`src/rtl/pc_step_controller.sv`:
```
// Sequencer in front of the program counter: turns a debounced step button or free-run
// enable into single-cycle nxt pulses, steers branch overrides and latches hang/alignment faults.
module pc_step_controller #(
  parameter int ADDR_W          = 10,
  parameter int DEBOUNCE_CYCLES = 16,
  parameter int TIMEOUT_CYCLES  = 1024
) (
  input  logic              clk,
  input  logic              rst,
  input  logic              step_btn,
  input  logic              run_en,
  input  logic              halt_req,
  input  logic              exec_done,
  input  logic              branch_req,
  input  logic [ADDR_W-1:0] branch_target,
  output logic              nxt,
  output logic              override_en,
  output logic [ADDR_W-1:0] override_pc,
  output logic              busy,
  output logic              fault,
  output logic [15:0]       issue_count
);

  localparam int DB_W = $clog2(DEBOUNCE_CYCLES + 1);
  localparam int TO_W = $clog2(TIMEOUT_CYCLES + 1);
  localparam logic [DB_W-1:0] DB_LAST = DB_W'(DEBOUNCE_CYCLES - 1);
  localparam logic [TO_W-1:0] TO_LAST = TO_W'(TIMEOUT_CYCLES - 1);

  localparam logic [1:0] S_IDLE  = 2'd0;
  localparam logic [1:0] S_ISSUE = 2'd1;
  localparam logic [1:0] S_WAIT  = 2'd2;
  localparam logic [1:0] S_FAULT = 2'd3;

  logic              sync1, sync2;
  logic              db_level, db_prev;
  logic [DB_W-1:0]   db_cnt;
  logic              step_evt;
  logic [1:0]        state;
  logic [TO_W-1:0]   to_cnt;
  logic              pend_br;
  logic [ADDR_W-1:0] pend_tgt;

  always_ff @(posedge clk or posedge rst) begin
    if (rst) begin
      sync1 <= 1'b0;
      sync2 <= 1'b0;
    end else begin
      sync1 <= step_btn;
      sync2 <= sync1;
    end
  end

  // The level only flips after an unbroken run of disagreeing samples; any agreement restarts the run.
  always_ff @(posedge clk or posedge rst) begin
    if (rst) begin
      db_level <= 1'b0;
      db_cnt   <= '0;
      db_prev  <= 1'b0;
    end else begin
      db_prev <= db_level;
      if (sync2 != db_level) begin
        if (db_cnt == DB_LAST) begin
          db_level <= sync2;
          db_cnt   <= '0;
        end else begin
          db_cnt <= db_cnt + 1'b1;
        end
      end else begin
        db_cnt <= '0;
      end
    end
  end

  assign step_evt = db_level & ~db_prev;

  always_ff @(posedge clk or posedge rst) begin
    if (rst) begin
      state       <= S_IDLE;
      to_cnt      <= '0;
      pend_br     <= 1'b0;
      pend_tgt    <= '0;
      issue_count <= '0;
    end else begin
      case (state)
        S_IDLE: begin
          if (!halt_req && (step_evt || run_en)) state <= S_ISSUE;
        end
        S_ISSUE: begin
          issue_count <= issue_count + 16'd1;
          pend_br     <= 1'b0;
          to_cnt      <= '0;
          state       <= S_WAIT;
        end
        S_WAIT: begin
          // Retirement takes priority over a timeout landing on the same cycle.
          if (exec_done) begin
            pend_br  <= branch_req;
            pend_tgt <= branch_target;
            to_cnt   <= '0;
            state    <= (branch_req && (branch_target[1:0] != 2'b00)) ? S_FAULT : S_IDLE;
          end else if (to_cnt == TO_LAST) begin
            to_cnt <= '0;
            state  <= S_FAULT;
          end else begin
            to_cnt <= to_cnt + 1'b1;
          end
        end
        S_FAULT: state <= S_FAULT;
        default: state <= S_IDLE;
      endcase
    end
  end

  assign nxt         = (state == S_ISSUE);
  assign override_en = nxt & pend_br;
  assign override_pc = nxt ? pend_tgt : '0;
  assign busy        = (state == S_ISSUE) || (state == S_WAIT);
  assign fault       = (state == S_FAULT);

endmodule
```
`config.mk`:
```
export PLATFORM = ihp-sg13g2
export DESIGN_NAME = pc_step_controller
export DESIGN_NICKNAME = d
export VERILOG_FILES = /design/src/rtl/pc_step_controller.sv
export SDC_FILE = /design/constraint.sdc
export NUM_CORES = 1
export LEC_CHECK = 0
export BUFFER_PORTS_ARGS = -buffer_cell sg13g2_buf_2
export CAP_MARGIN = 40
export CORE_MARGIN = 24
export CORE_UTILIZATION = 49
export CTS_CLUSTER_SIZE = 8
export DETAILED_ROUTE_END_ITERATION = 12
export PLACE_DENSITY = 0.84
export REMOVE_ABC_BUFFERS = 1
export SYNTH_ARGS = -nofsm -noshare
export SYNTH_HDL_FRONTEND = slang
export SYNTH_SLANG_ARGS = --single-unit
```
`constraint.sdc`:
```
create_clock -name clk -period 1.35 [get_ports clk]
set_clock_uncertainty 0.05 [all_clocks]
set_input_delay 0.27 -clock clk [delete_from_list [all_inputs] [get_ports clk]]
set_output_delay 0.27 -clock clk [all_outputs]
set_load 0.005 [all_outputs]
```
`ihp-sg13g2_excerpts/config.mk`:
```
# Some lines of ihp-sg13g2/config.mk
# The design's config.mk overrides what is set with ?=.
export DONT_USE_CELLS += \
sg13g2_lgcp_1 \
sg13g2_sighold \
sg13g2_slgcp_1 \
sg13g2_dfrbp_2
export MIN_ROUTING_LAYER    ?= Metal2
export MAX_ROUTING_LAYER    ?= Metal5
```
`ihp-sg13g2_excerpts/tech.lef`:
```
# Some lines of ihp-sg13g2/lef/sg13g2_tech.lef
LAYER Metal1
  TYPE ROUTING ;
  DIRECTION HORIZONTAL ;
  PITCH 0.42 ;
  WIDTH 0.16 ;
END Metal1
LAYER Metal2
  TYPE ROUTING ;
  DIRECTION VERTICAL ;
  PITCH 0.48 ;
  WIDTH 0.20 ;
END Metal2
LAYER Metal3
  TYPE ROUTING ;
  DIRECTION HORIZONTAL ;
  PITCH 0.42 ;
  WIDTH 0.20 ;
END Metal3
LAYER Metal4
  TYPE ROUTING ;
  DIRECTION VERTICAL ;
  PITCH 0.48 ;
  WIDTH 0.20 ;
END Metal4
LAYER Metal5
  TYPE ROUTING ;
  DIRECTION HORIZONTAL ;
  PITCH 0.42 ;
  WIDTH 0.20 ;
END Metal5
# Some lines of ihp-sg13g2/lef/sg13g2_stdcell.lef
SITE CoreSite
  CLASS CORE ;
  SIZE 0.48 BY 3.78 ;
END CoreSite
```
`ihp-sg13g2_excerpts/setRC.tcl`:
```
# Some lines of ihp-sg13g2/setRC.tcl
# kohm/um and pF/um, for estimates until the routed wires are extracted.
set_layer_rc -layer Metal2 -resistance 2.53519E-03 -capacitance 1.69121E-04
set_layer_rc -layer Metal3 -resistance 1.54329E-03 -capacitance 1.82832E-04
set_layer_rc -layer Metal4 -resistance 6.31424E-04 -capacitance 1.66454E-04
set_layer_rc -layer Metal5 -resistance 6.84051E-04 -capacitance 8.57431E-05
set_wire_rc -signal -resistance 2.07259E-03 -capacitance 1.73072E-04
set_wire_rc -clock -resistance 2.48603E-03 -capacitance 1.44812E-04
```
`ihp-sg13g2_excerpts/cells.lib`:
```
/* Parts of the Liberty data used for synthesis and timing (excerpt, values as in the source). It
   holds, for a selection of cell families, the type with the most instances after synthesis of the
   first run. Some cells of the worst setup path after layout of the first run are included. Delay
   tables are given for some arcs of that path. Everything else is left out. */
/* ihp-sg13g2/lib/sg13g2_stdcell_typ_1p20V_25C.lib */
library (sg13g2_stdcell_typ_1p20V_25C) {
  delay_model : table_lookup;
  capacitive_load_unit (1,pf);
  leakage_power_unit : "1pW";
  time_unit : "1ns";
  voltage_unit : "1V";
  input_threshold_pct_fall : 50;
  input_threshold_pct_rise : 50;
  nom_temperature : 25;
  nom_voltage : 1.2;
  output_threshold_pct_fall : 50;
  output_threshold_pct_rise : 50;
  slew_lower_threshold_pct_fall : 20;
  slew_lower_threshold_pct_rise : 20;
  slew_upper_threshold_pct_fall : 80;
  slew_upper_threshold_pct_rise : 80;
  operating_conditions (sg13g2_stdcell_typ_1p20V_25C) {
    process : 1;
    temperature : 25;
    voltage : 1.2;
  }
  lu_table_template (TIMING_DELAY_7x7ds1) {
    variable_1 : input_net_transition;
    variable_2 : total_output_net_capacitance;
  }
  cell (sg13g2_and2_1) {
    area : 9.072;
    cell_leakage_power : 137.61;
    pin (X) {
      direction : "output";
      function : "(A*B)";
      max_capacitance : 0.3;
    }
    pin (A) {
      direction : "input";
      capacitance : 0.00254256;
    }
    pin (B) {
      direction : "input";
      capacitance : 0.00253612;
    }
  }
  cell (sg13g2_buf_2) {
    area : 9.072;
    pin (X) {
      direction : "output";
      function : "A";
      max_capacitance : 0.6;
      timing () {
        related_pin : "A";
        timing_sense : positive_unate;
        timing_type : combinational;
        cell_rise (TIMING_DELAY_7x7ds1) {
          index_1 ("0.0186, 0.0966, 0.174, 0.3294, 0.6408, 1.263, 2.5074");
          index_2 ("0.001, 0.0468, 0.078, 0.1296, 0.216, 0.36, 0.6");
          values ( \
            "0.0560683, 0.126202, 0.169967, 0.241918, 0.362315, 0.562233, 0.895548", \
            "0.0935084, 0.164723, 0.20844, 0.280341, 0.400506, 0.601202, 0.934418", \
            "0.117733, 0.190429, 0.234213, 0.306203, 0.42641, 0.626761, 0.960431", \
            "0.152792, 0.229717, 0.272788, 0.344359, 0.46425, 0.664215, 0.997503", \
            "0.200937, 0.287749, 0.330368, 0.401223, 0.520785, 0.719891, 1.05289", \
            "0.26609, 0.368462, 0.411913, 0.48229, 0.601108, 0.800279, 1.13212", \
            "0.354724, 0.48041, 0.528316, 0.600564, 0.719995, 0.917843, 1.24889" \
          );
        }
      }
    }
    pin (A) {
      direction : "input";
      capacitance : 0.00261926;
    }
  }
  cell (sg13g2_dfrbpq_1) {
    area : 48.9888;
    cell_leakage_power : 510.516;
    pin (Q) {
      direction : "output";
      function : "IQ";
      max_capacitance : 0.3;
    }
    pin (CLK) {
      direction : "input";
      capacitance : 0.00276968;
    }
    pin (D) {
      direction : "input";
      capacitance : 0.00141962;
    }
    pin (RESET_B) {
      direction : "input";
      capacitance : 0.00508666;
    }
    ff (IQ,IQN) {
      clear : "RESET_B'";
      clocked_on : "CLK";
      next_state : "D";
    }
  }
  cell (sg13g2_dfrbpq_2) {
    area : 50.8032;
    pin (Q) {
      direction : "output";
      function : "IQ";
      max_capacitance : 0.6;
      timing () {
        related_pin : "CLK";
        timing_sense : non_unate;
        timing_type : rising_edge;
        cell_fall (TIMING_DELAY_7x7ds1) {
          index_1 ("0.0186, 0.0966, 0.174, 0.3294, 0.6408, 1.263, 2.5074");
          index_2 ("0.001, 0.0468, 0.078, 0.1296, 0.216, 0.36, 0.6");
          values ( \
            "0.166796, 0.229169, 0.264228, 0.321604, 0.417295, 0.576601, 0.841756", \
            "0.204373, 0.266674, 0.301771, 0.359087, 0.454836, 0.614001, 0.879566", \
            "0.229688, 0.291984, 0.327085, 0.384473, 0.480137, 0.639458, 0.904642", \
            "0.266348, 0.328652, 0.363775, 0.42114, 0.516847, 0.676008, 0.941281", \
            "0.317347, 0.379652, 0.414753, 0.472102, 0.567793, 0.727, 0.992259", \
            "0.386113, 0.448498, 0.483598, 0.540978, 0.636648, 0.795895, 1.06114", \
            "0.47277, 0.535037, 0.570129, 0.627507, 0.723248, 0.882508, 1.14765" \
          );
        }
      }
    }
    pin (CLK) {
      direction : "input";
      capacitance : 0.00277906;
    }
    pin (D) {
      direction : "input";
      capacitance : 0.00142328;
    }
    pin (RESET_B) {
      direction : "input";
      capacitance : 0.00513072;
    }
    ff (IQ,IQN) {
      clear : "RESET_B'";
      clocked_on : "CLK";
      next_state : "D";
    }
  }
  cell (sg13g2_inv_2) {
    area : 7.2576;
    pin (Y) {
      direction : "output";
      function : "!(A)";
      max_capacitance : 0.6;
      timing () {
        related_pin : "A";
        timing_sense : negative_unate;
        timing_type : combinational;
        cell_rise (TIMING_DELAY_7x7ds1) {
          index_1 ("0.0186, 0.0966, 0.174, 0.3294, 0.6408, 1.263, 2.5074");
          index_2 ("0.001, 0.0468, 0.078, 0.1296, 0.216, 0.36, 0.6");
          values ( \
            "0.0178818, 0.0843021, 0.127549, 0.198992, 0.318416, 0.517816, 0.849262", \
            "0.0336635, 0.126716, 0.171697, 0.243441, 0.362913, 0.562381, 0.893961", \
            "0.0413265, 0.160105, 0.210484, 0.285225, 0.40538, 0.604393, 0.936297", \
            "0.0504743, 0.212087, 0.275556, 0.362528, 0.490817, 0.692684, 1.02415", \
            "0.0607632, 0.287058, 0.372857, 0.486796, 0.641531, 0.862875, 1.20346", \
            "0.0707555, 0.383972, 0.507, 0.661913, 0.86813, 1.14253, 1.5285", \
            "0.0768273, 0.504002, 0.678295, 0.903117, 1.18919, 1.56176, 2.05379" \
          );
        }
      }
    }
    pin (A) {
      direction : "input";
      capacitance : 0.00567488;
    }
  }
  cell (sg13g2_nand2_1) {
    area : 7.2576;
    cell_leakage_power : 81.2456;
    pin (Y) {
      direction : "output";
      function : "!(A*B)";
      max_capacitance : 0.3;
    }
    pin (A) {
      direction : "input";
      capacitance : 0.00288593;
    }
    pin (B) {
      direction : "input";
      capacitance : 0.00297812;
    }
  }
  cell (sg13g2_xnor2_1) {
    area : 14.5152;
    cell_leakage_power : 194.767;
    pin (Y) {
      direction : "output";
      function : "!(A^B)";
      max_capacitance : 0.3;
    }
    pin (A) {
      direction : "input";
      capacitance : 0.00562179;
    }
    pin (B) {
      direction : "input";
      capacitance : 0.00508831;
    }
  }
}
```
The excerpt's cells in the synthesized netlist of the first run
Cells by type
  dfrbpq_1: count 49, total area 2400.5 µm²
  xnor2_1: count 17, total area 246.8 µm²
  and2_1: count 17, total area 154.2 µm²
  nand2_1: count 16, total area 116.1 µm²
  inv_2: count 1, total area 7.3 µm²
  other types (21): count 91, total area 990.6 µm²
  total: count 191, total area 3915.4 µm²

Worst setup path after layout of the first run, arc by arc
With extracted wires. A load is pins plus wire; the timer also models wire resistance, so a delay can differ from the table's value at that load.
Start of the path
  path kind: register -> output
  launch clock arrival: 0.2298 ns
Arc by arc
  dfrbpq_2: pins CLK -> Q, edge in and out rise -> fall, input wire delay 0.0000 ns, input transition 0.0483 ns, fanout 6, load 0.0222 pF, cell delay 0.2096 ns
  nand2b_2: pins A_N -> Y, edge in and out fall -> fall, input wire delay 0.0002 ns, input transition 0.0465 ns, fanout 2, load 0.0111 pF, cell delay 0.1209 ns
  inv_2: pins A -> Y, edge in and out fall -> rise, input wire delay 0.0001 ns, input transition 0.0514 ns, fanout 8, load 0.0350 pF, cell delay 0.0818 ns
  buf_4: pins A -> X, edge in and out rise -> rise, input wire delay 0.0006 ns, input transition 0.0821 ns, fanout 8, load 0.0271 pF, cell delay 0.1263 ns
  and2_1: pins B -> X, edge in and out rise -> rise, input wire delay 0.0001 ns, input transition 0.0444 ns, fanout 1, load 0.0056 pF, cell delay 0.0954 ns
  buf_2: pins A -> X, edge in and out rise -> rise, input wire delay 0.0001 ns, input transition 0.0363 ns, fanout 1, load 0.0080 pF, cell delay 0.0754 ns
At the end point
  arrival time: 0.9404 ns
  data required time: 1.0300 ns
  slack: 0.0896 ns

==> results of run 1 <==
worst max-delay path, cell delays in order, from the launching register on:
cell	delay [ns]
sg13g2_dfrbpq_2	0.21
sg13g2_nand2b_2	0.12
sg13g2_inv_2	0.08
sg13g2_buf_4	0.13
sg13g2_and2_1	0.10
sg13g2_buf_2	0.08
cell type report:
cell class                      count  area share, %
Clock inverter                      7         0.8245
Multi-Input combinational cell    133          31.57
Inverter                            6         0.7852
Sequential cell                    49          52.02
Clock buffer                        9          2.827
Timing Repair Buffer               62          11.97
cell families (layout without fill, tap and decap cells):
group,Yosys count,in the layout,synth area share [%]
and+or+nand+nor,83,83,19.42
xor gates and xnor gates,25,25,9.268
muxes,11,11,5.097
DFF,49,49,61.31
AOI/OAI and AO/OA,14,14,3.475
buffers and inverters,9,84,1.437
layer usage:
layer,share of wire [%],global-route usage (%),vias up
Metal5,0,0,-
Metal3,45,7.805,10
Metal2,54,11.52,642
Metal4,0.64,0,0
Metal1,-,-,823
worst max-delay path by stage:
| stage | startpoint | to | slack [ns] | cells past startpoint |
|---|---|---|---|---|
| CTS | state[1] | override_pc[3] | 0.04 | 5 |
| global route | state[1] | override_pc[4] | -0.007 | 5 |
| detailed placement | state[1] | issue_count[8] | 0.13 | 5 |
| floorplan | rst | db_cnt[0] | -0.03 | 1 |
| finish | state[1] | override_pc[4] | 0.09 | 5 |
| global placement | state[1] | override_pc[0] | 0.19 | 5 |
cell usage after synthesis:
library cell / n / area [um^2]
sg13g2_inv_1: 5 / 27.22
sg13g2_o21ai_1: 8 / 72.58
sg13g2_a21o_1: 2 / 25.40
sg13g2_nand2b_2: 1 / 14.52
sg13g2_nor2b_1: 3 / 27.22
sg13g2_nand4_1: 5 / 54.43
sg13g2_buf_1: 3 / 21.77
sg13g2_nand3_1: 10 / 90.72
sg13g2_nor2_1: 14 / 101.6
sg13g2_xnor2_1: 17 / 246.8
sg13g2_nand2b_1: 4 / 36.29
sg13g2_inv_2: 1 / 7.258
sg13g2_and3_1: 3 / 38.10
sg13g2_nor4_2: 1 / 21.77
sg13g2_or2_1: 1 / 9.072
sg13g2_a22oi_1: 1 / 10.85
sg13g2_or4_1: 1 / 14.52
sg13g2_nor2_2: 1 / 10.89
sg13g2_mux2_1: 11 / 199.6
sg13g2_and2_1: 17 / 154.2
sg13g2_a21oi_1: 3 / 27.22
sg13g2_nand2_1: 16 / 116.1
sg13g2_nor3_1: 3 / 27.22
sg13g2_xor2_1: 8 / 116.1
sg13g2_dfrbpq_1: 49 / 2400
sg13g2_and4_1: 3 / 43.55
layout by cell type (no fill, tap or decap):
master           synthesis  final
sg13g2_a21o_1            2      2
sg13g2_a21oi_1           3      3
sg13g2_a22oi_1           1      1
sg13g2_and2_1           17     17
sg13g2_and3_1            3      3
sg13g2_and4_1            3      3
sg13g2_buf_1             3     11
sg13g2_buf_2             0     49
sg13g2_buf_4             0     11
sg13g2_dfrbpq_1         49     47
sg13g2_dfrbpq_2          0      2
sg13g2_inv_1             5     11
sg13g2_inv_2             1      2
sg13g2_mux2_1           11     11
sg13g2_nand2_1          16     16
sg13g2_nand2b_1          4      4
sg13g2_nand2b_2          1      1
sg13g2_nand3_1          10     10
sg13g2_nand4_1           5      5
sg13g2_nor2_1           14     14
sg13g2_nor2_2            1      1
sg13g2_nor2b_1           3      3
sg13g2_nor3_1            3      3
sg13g2_nor4_2            1      1
sg13g2_o21ai_1           8      8
sg13g2_or2_1             1      1
sg13g2_or4_1             1      1
sg13g2_xnor2_1          17     17
sg13g2_xor2_1            8      8
power by group through the flow:
stage	combinational [mW]	clock, mW	sequential, mW
after floorplan	0.370	0	2.49
after global placement	0.583	0	2.52
after detailed placement	0.593	0	2.53
after CTS	0.601	0.594	2.50
after global routing	0.670	0.653	2.53
final	0.595	0.577	2.50
what timing repair did:
| action | in CTS | in global routing |
|---|---|---|
| setup buffers | 1 | 3 |
| pin swaps | 0 | 1 |
| endpoints found under the setup margin | 9 | 11 |
| resized for setup | 2 | 3 |
stage by stage:
stage	instance area (um^2)	setup slack, ns	util, %	cells	hold WS [ns]
4_1_cts	4590	0.04129	61.83	263	0.05980
5_1_grt	4621	-0.006550	62.24	266	0.04315
3_3_place_gp	4409	0.1925	59.38	246	0.1361
2_1_floorplan	3894	-0.03461	-	188	0.1336
6_report	4621	0.08960	62.24	266	0.07121
3_5_place_dp	4409	0.1340	59.38	246	0.1406
state kept, by name, summed over array words and instances (netlist names), 2 cells and up:
register	flops
state	2
to_cnt	11
db_cnt	5
issue_count	16
pend_tgt	10
==> impl_metrics.tcl, run 1 <==
set metrics [dict create \
    syn_to_final_growth_pct 18.03 \
    power_report.internal_total_mw 2.942 \
    cts_num_sinks 49 \
    vdd_ir_max_mv 6.625 \
    top_level_ports 47 \
    wl_metal3_mm 2.806 \
    multi_input_comb_area_mm2 0.001459 \
    number_of_antenna_violating_nets_in_the_routed_design 0 \
    fill_cells 357 \
    swShare_pct 19.91 \
    core_area_mm2 0.007425 \
    clock_group_share_of_total_power_pct 15.7 \
    tapcell_count 0 \
    totalNegativeSetupSlack_ns 0 \
    synth-seq-cells 49 \
    vias 1475 \
    design.die.area_mm2 0.01888 \
    slew_viol_final 0 \
    post_drt_wl_per_cell_um 23.51 \
    holdPathEnd "sync1" \
    worst-r2r-setup-slack_ns 0.13 \
    proportion_of_power_drawn_by_combinational_gates_pct 16.2 \
    maxCapViolations 0 \
    cell_count_of_the_worst_hold_path 1 \
    cts.htree.levels 3 \
    insertion_delay_ns 0.23 \
    worst_setup_path_start_kind "register" \
    totalWireLength_mm 6.254 \
    p_per_area_mw_per_mm2 794.9 \
    metal2_length_mm 3.406 \
    die_h_um 137.4 \
    die_width_um 137.4 \
    highest_clock_rate_mhz 793.4 \
    layout.area.seq_mm2 0.002404 \
    worstPathRequired_ns 1.03 \
    number_of_antenna_violations_at_the_first_check_in_global_routing 0 \
    nets_finish 278 \
    synth_area_mm2 0.003915 \
    hold_path.startpoint "step_btn" \
    detail_route.vias_per_cell 5.545 \
    net-switching-power_mw 0.7312 \
    post-route-min-period_ns 1.260 \
    setup_viol 0 \
    initial_core_utilization_pct 52.74 \
    overflow 0 \
    worst_setup_hold_path_clk_slew_ns 0.05 \
    tritoncts "built" \
    dp.final_hpwl_mm 4.845 \
    path_max_fanout 8 \
    timing_worst_slew_pin_value_ns 0.2562 \
    grt_first_pass_wirelength_mm 9.957 \
    drt_pre_antenna_iters 4 \
    leakagePower_nw 203.6 \
    pwr-share-seq_pct 68.1 \
    critical_path.reg2reg.startpoint "state[1]" \
    ys.warnings.count 1 \
    rows 22 \
    netlist-cell-type-count 26 \
    n_antenna_cell 0 \
    min_path_type "input port to register" \
    globalplace.congestion 0.5118 \
    first_global_vias 1569 \
    run_status "finished, final reports clean" \
    grt_max_degree 9 \
    timing.slew.headroom_pct 89.78 \
    critical_path.endpoint_type "output pin" \
    overall_fraction_of_global_route_tracks_in_use_pct 4.731 \
    r2r-end "issue_count[8]" \
    wl_metal4_um 40 \
    synth.yosys.seq_area_share_pct 61.31 \
    worst_r2r_path_depth 6 \
    crit_type "register to output pin" \
    cts_hold_buffers 0 \
    cp.arrival_ns 0.94 \
    synth.avg_cell_area_um2 20.50 \
    tritoncts.num_buffers 9 \
    fin_crit_sh_pct 93.36 \
    clockBufferDepth 2 \
    drc 0 \
    fin_total_pwr_mw 3.673 \
    number_of_standard_cells_after_synthesis 191 \
    numPortBuffers 46 \
    report.final.hold_viol_count 0 \
    clockRootBuffer "sg13g2_buf_4" \
    drt_iter0_drc 53 \
    drv_fanout 0 \
    drive_gt1_share_pct 25.19 \
]
(Power assumes the default switching activity.)
==> run 2, diff against run 1 <==
- PLACE_DENSITY: 0.84 -> 0.88
- TNS_END_PERCENT: unset -> 10
==> impl_metrics.tcl, run 2 (synthesis gave the netlist of run 1 again) <==
set metrics [dict create \
    post_drt_wl_per_cell_um 24.49 \
    most_common_cell_after_layout_fill_and_taps_aside "sg13g2_buf_2" \
    drt_pre_antenna_iters 4 \
    syn_to_final_growth_pct 18.67 \
    rows 22 \
    drive_gt1_share_pct 24.63 \
    timing.slew.headroom_pct 88.67 \
    worst_r2r_path_depth 5 \
    crit_type "register to output pin" \
    largest_register_ffs 16 \
    drc 0 \
    globalplace.congestion 0.5082 \
    die_h_um 137.4 \
    n_antenna_cell 0 \
    overflow 0 \
    dp_slack_ns 0.1074 \
    worstSetupEndpoint "override_pc[3]" \
    worst_setup_hold_path_clk_slew_ns 0.05 \
    metal4_usage_pct 0 \
    critical_path.startpoint "state[1]" \
    core_area_mm2 0.007425 \
    drt_iter0_drc 72 \
    numPortBuffers 46 \
    worst_setup_path_start_kind "register" \
    top_usage_layer "Metal2" \
    critical_path.reg2reg.startpoint "state[1]" \
    top_library_cells_by_usage_in_the_layout_fill_and_taps_aside "sg13g2_buf_2, sg13g2_dfrbpq_1, sg13g2_and2_1, sg13g2_xnor2_1, sg13g2_nand2_1" \
    worstPathRequired_ns 1.03 \
    totalNegativeSetupSlack_ns 0 \
    p_per_area_mw_per_mm2 794.1 \
    tritoncts.num_buffers 9 \
    nets_finish 280 \
    number_of_antenna_violations_at_the_first_check_in_global_routing 0 \
    placed_area_mm2 0.004440 \
    r2r-end "issue_count[12]" \
    cts.htree.levels 3 \
    clockRootBuffer "sg13g2_buf_4" \
    leakagePower_nw 203.1 \
    max_flop_register "issue_count" \
    cts_num_sinks 49 \
    vdd_ir_max_mv 6.443 \
    wl_metal3_mm 2.809 \
    postLayoutSetupSlackWorst_ns 0.07982 \
    finalInstanceArea_mm2 0.004647 \
    rsz0062_at_grt "no" \
    critical_path.endpoint_type "output pin" \
    grt_util_metal2_pct 12.60 \
    fin_crit_sh_pct 94.09 \
    slew_viol_final 0 \
    vias 1502 \
    dp.final_hpwl_mm 5.140 \
    setup_viol 0 \
    post-route-min-period_ns 1.270 \
    design.die.area_mm2 0.01888 \
    clockBufferDepth 2 \
    highest_clock_rate_mhz 787.3 \
    grt.metal3_usage_pct 7.603 \
    grt_max_degree 9 \
    report.final.hold_viol_count 0 \
    die_width_um 137.4 \
    totalWireLength_mm 6.564 \
    tritoncts "built" \
    run_status "finished, final reports clean" \
    grt_first_pass_wirelength_mm 10.27 \
    cp.arrival_ns 0.95 \
    maxCapViolations 0 \
    min_path_type "input port to register" \
    overall_fraction_of_global_route_tracks_in_use_pct 4.908 \
    timing_worst_slew_pin_value_ns 0.2840 \
    fin_total_pwr_mw 3.690 \
    initial_core_utilization_pct 52.74 \
    insertion_delay_ns 0.23 \
    worst-r2r-setup-slack_ns 0.10 \
    metal2_length_mm 3.626 \
    first_global_vias 1574 \
    number_of_antenna_violating_nets_in_the_routed_design 0 \
    path_max_fanout 8 \
    top_level_ports 47 \
    tapcell_count 0 \
    reg_top3 "issue_count (16), to_cnt (11), pend_tgt (10)" \
    cts_hold_buffers 0 \
    wl_metal4_um 128 \
    detail_route.vias_per_cell 5.604 \
    drv_fanout 0 \
]
-- run 2: cell types whose count changed in the layout (fill, tap and decap cells not counted) --
cell and change:
sg13g2_inv_2 -1, sg13g2_buf_2 -1, sg13g2_inv_4 +1, sg13g2_buf_4 -1
sg13g2_buf_1 +3, sg13g2_buf_8 +1
-- run 2: cell type report --
cell class	count	area (um^2)
clock buffers	9	130.6
flip-flops and latches	49	2404
multi-input cells	133	1459
fillers	359	2778
inverters	6	39.92
repair buffers	64	575.2
clock inverters	7	38.10
-- run 2: metal layers --
layer / vias up / part of all wire, %
Metal5: - / 0
Metal4: 0 / 2.0
Metal3: 18 / 43
Metal2: 652 / 55
Metal1: 832 / -
-- run 2: worst min-delay path by stage --
stage          slack, ns  depth (start not counted)      from     to
5_1_grt             0.04                          1  step_btn  sync1
6_report            0.07                          1  step_btn  sync1
2_1_floorplan       0.13                          0     sync1  sync2
3_5_place_dp        0.13                          0     sync1  sync2
3_3_place_gp        0.13                          0     sync1  sync2
4_1_cts             0.07                          1  step_btn  sync1
-- run 2: worst max-delay path, cell delays in order, from the launching register on --
cell and delay, ns:
sg13g2_dfrbpq_2 0.21, sg13g2_nand2b_2 0.17, sg13g2_inv_4 0.06, sg13g2_buf_4 0.11, sg13g2_and2_1 0.09, sg13g2_buf_2 0.07
-- run 2: power by group --
group | internal, mW | switching, mW
clock network | 0.261 | 0.315
registers | 2.37 | 0.138
logic | 0.317 | 0.289
-- run 2: per-stage QoR --
| step | hold slack (ns) | util (%) | std cells |
|---|---|---|---|
| 2_1_floorplan | 0.1336 | - | 188 |
| 3_3_place_gp | 0.1342 | 59.80 | 249 |
| 3_5_place_dp | 0.1342 | 59.80 | 249 |
| 4_1_cts | 0.06520 | 62.17 | 265 |
| 5_1_grt | 0.04197 | 62.59 | 268 |
| 6_report | 0.07256 | 62.59 | 268 |
-- run 2: timing repair --
action	in CTS	in global routing
setup buffers	0	3
resized for setup	3	3
endpoints found under the setup margin	9	9
==> run 3, diff against run 2 <==
- CORE_UTILIZATION: 49 -> 30
- CTS_CLUSTER_DIAMETER: unset -> 50
- PLACE_DENSITY: 0.88 -> 0.62
==> impl_metrics.tcl, run 3 (synthesis gave the netlist of run 1 again) <==
set metrics [dict create \
    setup_viol 0 \
    pwr-share-seq_pct 67.6 \
    p_per_area_mw_per_mm2 801.6 \
    post_drt_wl_per_cell_um 25.53 \
    critical_path.reg2reg.startpoint "state[1]" \
    run_status "finished, final reports clean" \
    overall_fraction_of_global_route_tracks_in_use_pct 3.680 \
    cp.arrival_ns 0.92 \
    fin_crit_sh_pct 91.72 \
    slew_viol_final 0 \
    drt_iter0_drc 100 \
    drive_gt1_share_pct 26.14 \
    totalWireLength_mm 6.740 \
    worstPathRequired_ns 1.03 \
    r2r-end "issue_count[8]" \
    globalplace.congestion 0.5132 \
    most_common_cell_after_layout_fill_and_taps_aside "sg13g2_buf_2" \
    swShare_pct 20.43 \
    dp.final_hpwl_mm 5.123 \
    proportion_of_power_drawn_by_combinational_gates_pct 16.5 \
    number_of_antenna_violations_at_the_first_check_in_global_routing 0 \
    vdd_ir_max_mv 7.584 \
    tritoncts "built" \
    multi_input_comb_area_mm2 0.001462 \
    worst_path_largest_cell_delay_ns 0.19 \
    path_max_fanout 8 \
    nets_finish 276 \
    cts_hold_buffers 0 \
    critical-path-top-cell-by-count "sg13g2_buf_2" \
    cts_num_sinks 49 \
    highest_clock_rate_mhz 807.6 \
    first_global_vias 1616 \
    crit_type "register to output pin" \
    fin_total_pwr_mw 3.704 \
    holdPathEnd "sync1" \
    grt_max_degree 9 \
    worst_setup_path_start_kind "register" \
    tapcell_count 0 \
    path_cells "buf_2 -> nor2b_2 -> nor2_2 -> inv_2 -> buf_2" \
    cts.htree.levels 3 \
    worst-r2r-setup-slack_ns 0.14 \
    core_area_mm2 0.01252 \
    largest_register_ffs 16 \
    clock_group_share_of_total_power_pct 15.9 \
    cell_count_of_the_worst_hold_path 1 \
    grt_first_pass_wirelength_mm 10.69 \
    drt_pre_antenna_iters 4 \
    critical_path.endpoint_type "output pin" \
    top_level_ports 47 \
    timing.slew.headroom_pct 89.16 \
    layout.area.seq_mm2 0.002402 \
    worst_r2r_path_depth 6 \
    die_h_um 162.2 \
    die_width_um 162.2 \
    worst_setup_hold_path_clk_slew_ns 0.05 \
    syn_to_final_growth_pct 18.03 \
    detail_route.vias_per_cell 5.572 \
    drv_fanout 0 \
    maxCapViolations 0 \
    worst_path_max_delay_cell "sg13g2_dfrbpq_1" \
    placed_cells_incl_taps 247 \
    rsz0062_at_grt "no" \
    min_path_type "input port to register" \
    top_library_cells_by_usage_in_the_layout_fill_and_taps_aside "sg13g2_buf_2, sg13g2_dfrbpq_1, sg13g2_and2_1, sg13g2_xnor2_1, sg13g2_nand2_1" \
    number_of_antenna_violating_nets_in_the_routed_design 0 \
    critical_path.startpoint "state[1]" \
    rows 29 \
    report.final.hold_viol_count 0 \
    max_flop_register "issue_count" \
    power_report.internal_total_mw 2.947 \
    net-switching-power_mw 0.7569 \
    design.die.area_mm2 0.02632 \
    clockRootBuffer "sg13g2_buf_4" \
    drc 0 \
    post-route-min-period_ns 1.238 \
    tritoncts.num_buffers 9 \
    hold_path.startpoint "step_btn" \
    vias 1471 \
    overflow 0 \
    numPortBuffers 46 \
    fill_cells 792 \
    leakagePower_nw 516.4 \
    post_layout_nonfiller_instances 264 \
    n_antenna_cell 0 \
    clockBufferDepth 2 \
    insertion_delay_ns 0.23 \
    timing_worst_slew_pin_value_ns 0.2718 \
    initial_core_utilization_pct 31.27 \
    reg_top3 "issue_count (16), to_cnt (11), pend_tgt (10)" \
]
-- run 3: changes by cell type in the layout (fill, tap and decap cells not counted), sizes merged --
cell  change
buf       -4
-- run 3: through the flow --
| stage | instance area (um^2) | TNS, ns | hold slack, ns | setup WS (ns) | utilization, % |
|---|---|---|---|---|---|
| 4_1_cts | 4618 | 0 | 0.05952 | 0.04994 | 36.87 |
| 6_report | 4621 | 0 | 0.06794 | 0.1118 | 36.90 |
| 2_1_floorplan | 3894 | -1.696 | 0.1336 | -0.03461 | - |
| 3_5_place_dp | 4434 | 0 | 0.1366 | 0.1259 | 35.41 |
| 3_3_place_gp | 4434 | 0 | 0.1360 | 0.1591 | 35.41 |
| 5_1_grt | 4621 | 0 | 0.04071 | 0.01683 | 36.90 |
-- run 3: timing repair --
| action | 4_1_cts | 5_1_grt |
|---|---|---|
| gates cloned | 0 | 0 |
| endpoints found under the setup margin | 9 | 8 |
| setup buffers | 1 | 0 |
| resized for setup | 3 | 2 |
-- run 3: power groups by stage --
stage	registers, mW	clock network, mW	logic, mW
6_report	2.50	0.590	0.611
4_1_cts	2.50	0.612	0.628
3_3_place_gp	2.52	0	0.608
3_5_place_dp	2.53	0	0.608
2_1_floorplan	2.49	0	0.370
5_1_grt	2.52	0.676	0.685
-- run 3: routing by layer --
metal / up-vias / wire length (um) / track usage [%]
Metal3: 10 / 3067 / 5.773
Metal2: 642 / 3610 / 9.295
Metal5: - / 0 / 0
Metal4: 0 / 63 / 0.05173
Metal1: 819 / - / -
-- run 3: layout make-up --
class	instances	area share (%)
Clock inverter	7	0.8245
Timing Repair Buffer	60	11.94
Multi-Input combinational cell	133	31.65
Clock buffer	9	2.827
Inverter	6	0.7852
Sequential cell	49	51.98
-- run 3: worst max-delay path, delay by kind of cell, from the launching register on --
kind | cells | cell delay [ns]
buffers and inverters | 3 | 0.28
DFF | 1 | 0.19
and+or+nand+nor | 2 | 0.22
-- run 3: how the worst max path moves through the flow --
stage                          end  slack (ns)  cells after the start
global route        override_pc[8]        0.02                      5
CTS                 override_pc[8]        0.05                      5
finish                        busy        0.11                      5
floorplan                db_cnt[0]       -0.03                      1
detailed placement  override_pc[8]        0.13                      5
global placement       pend_tgt[2]        0.16                      5
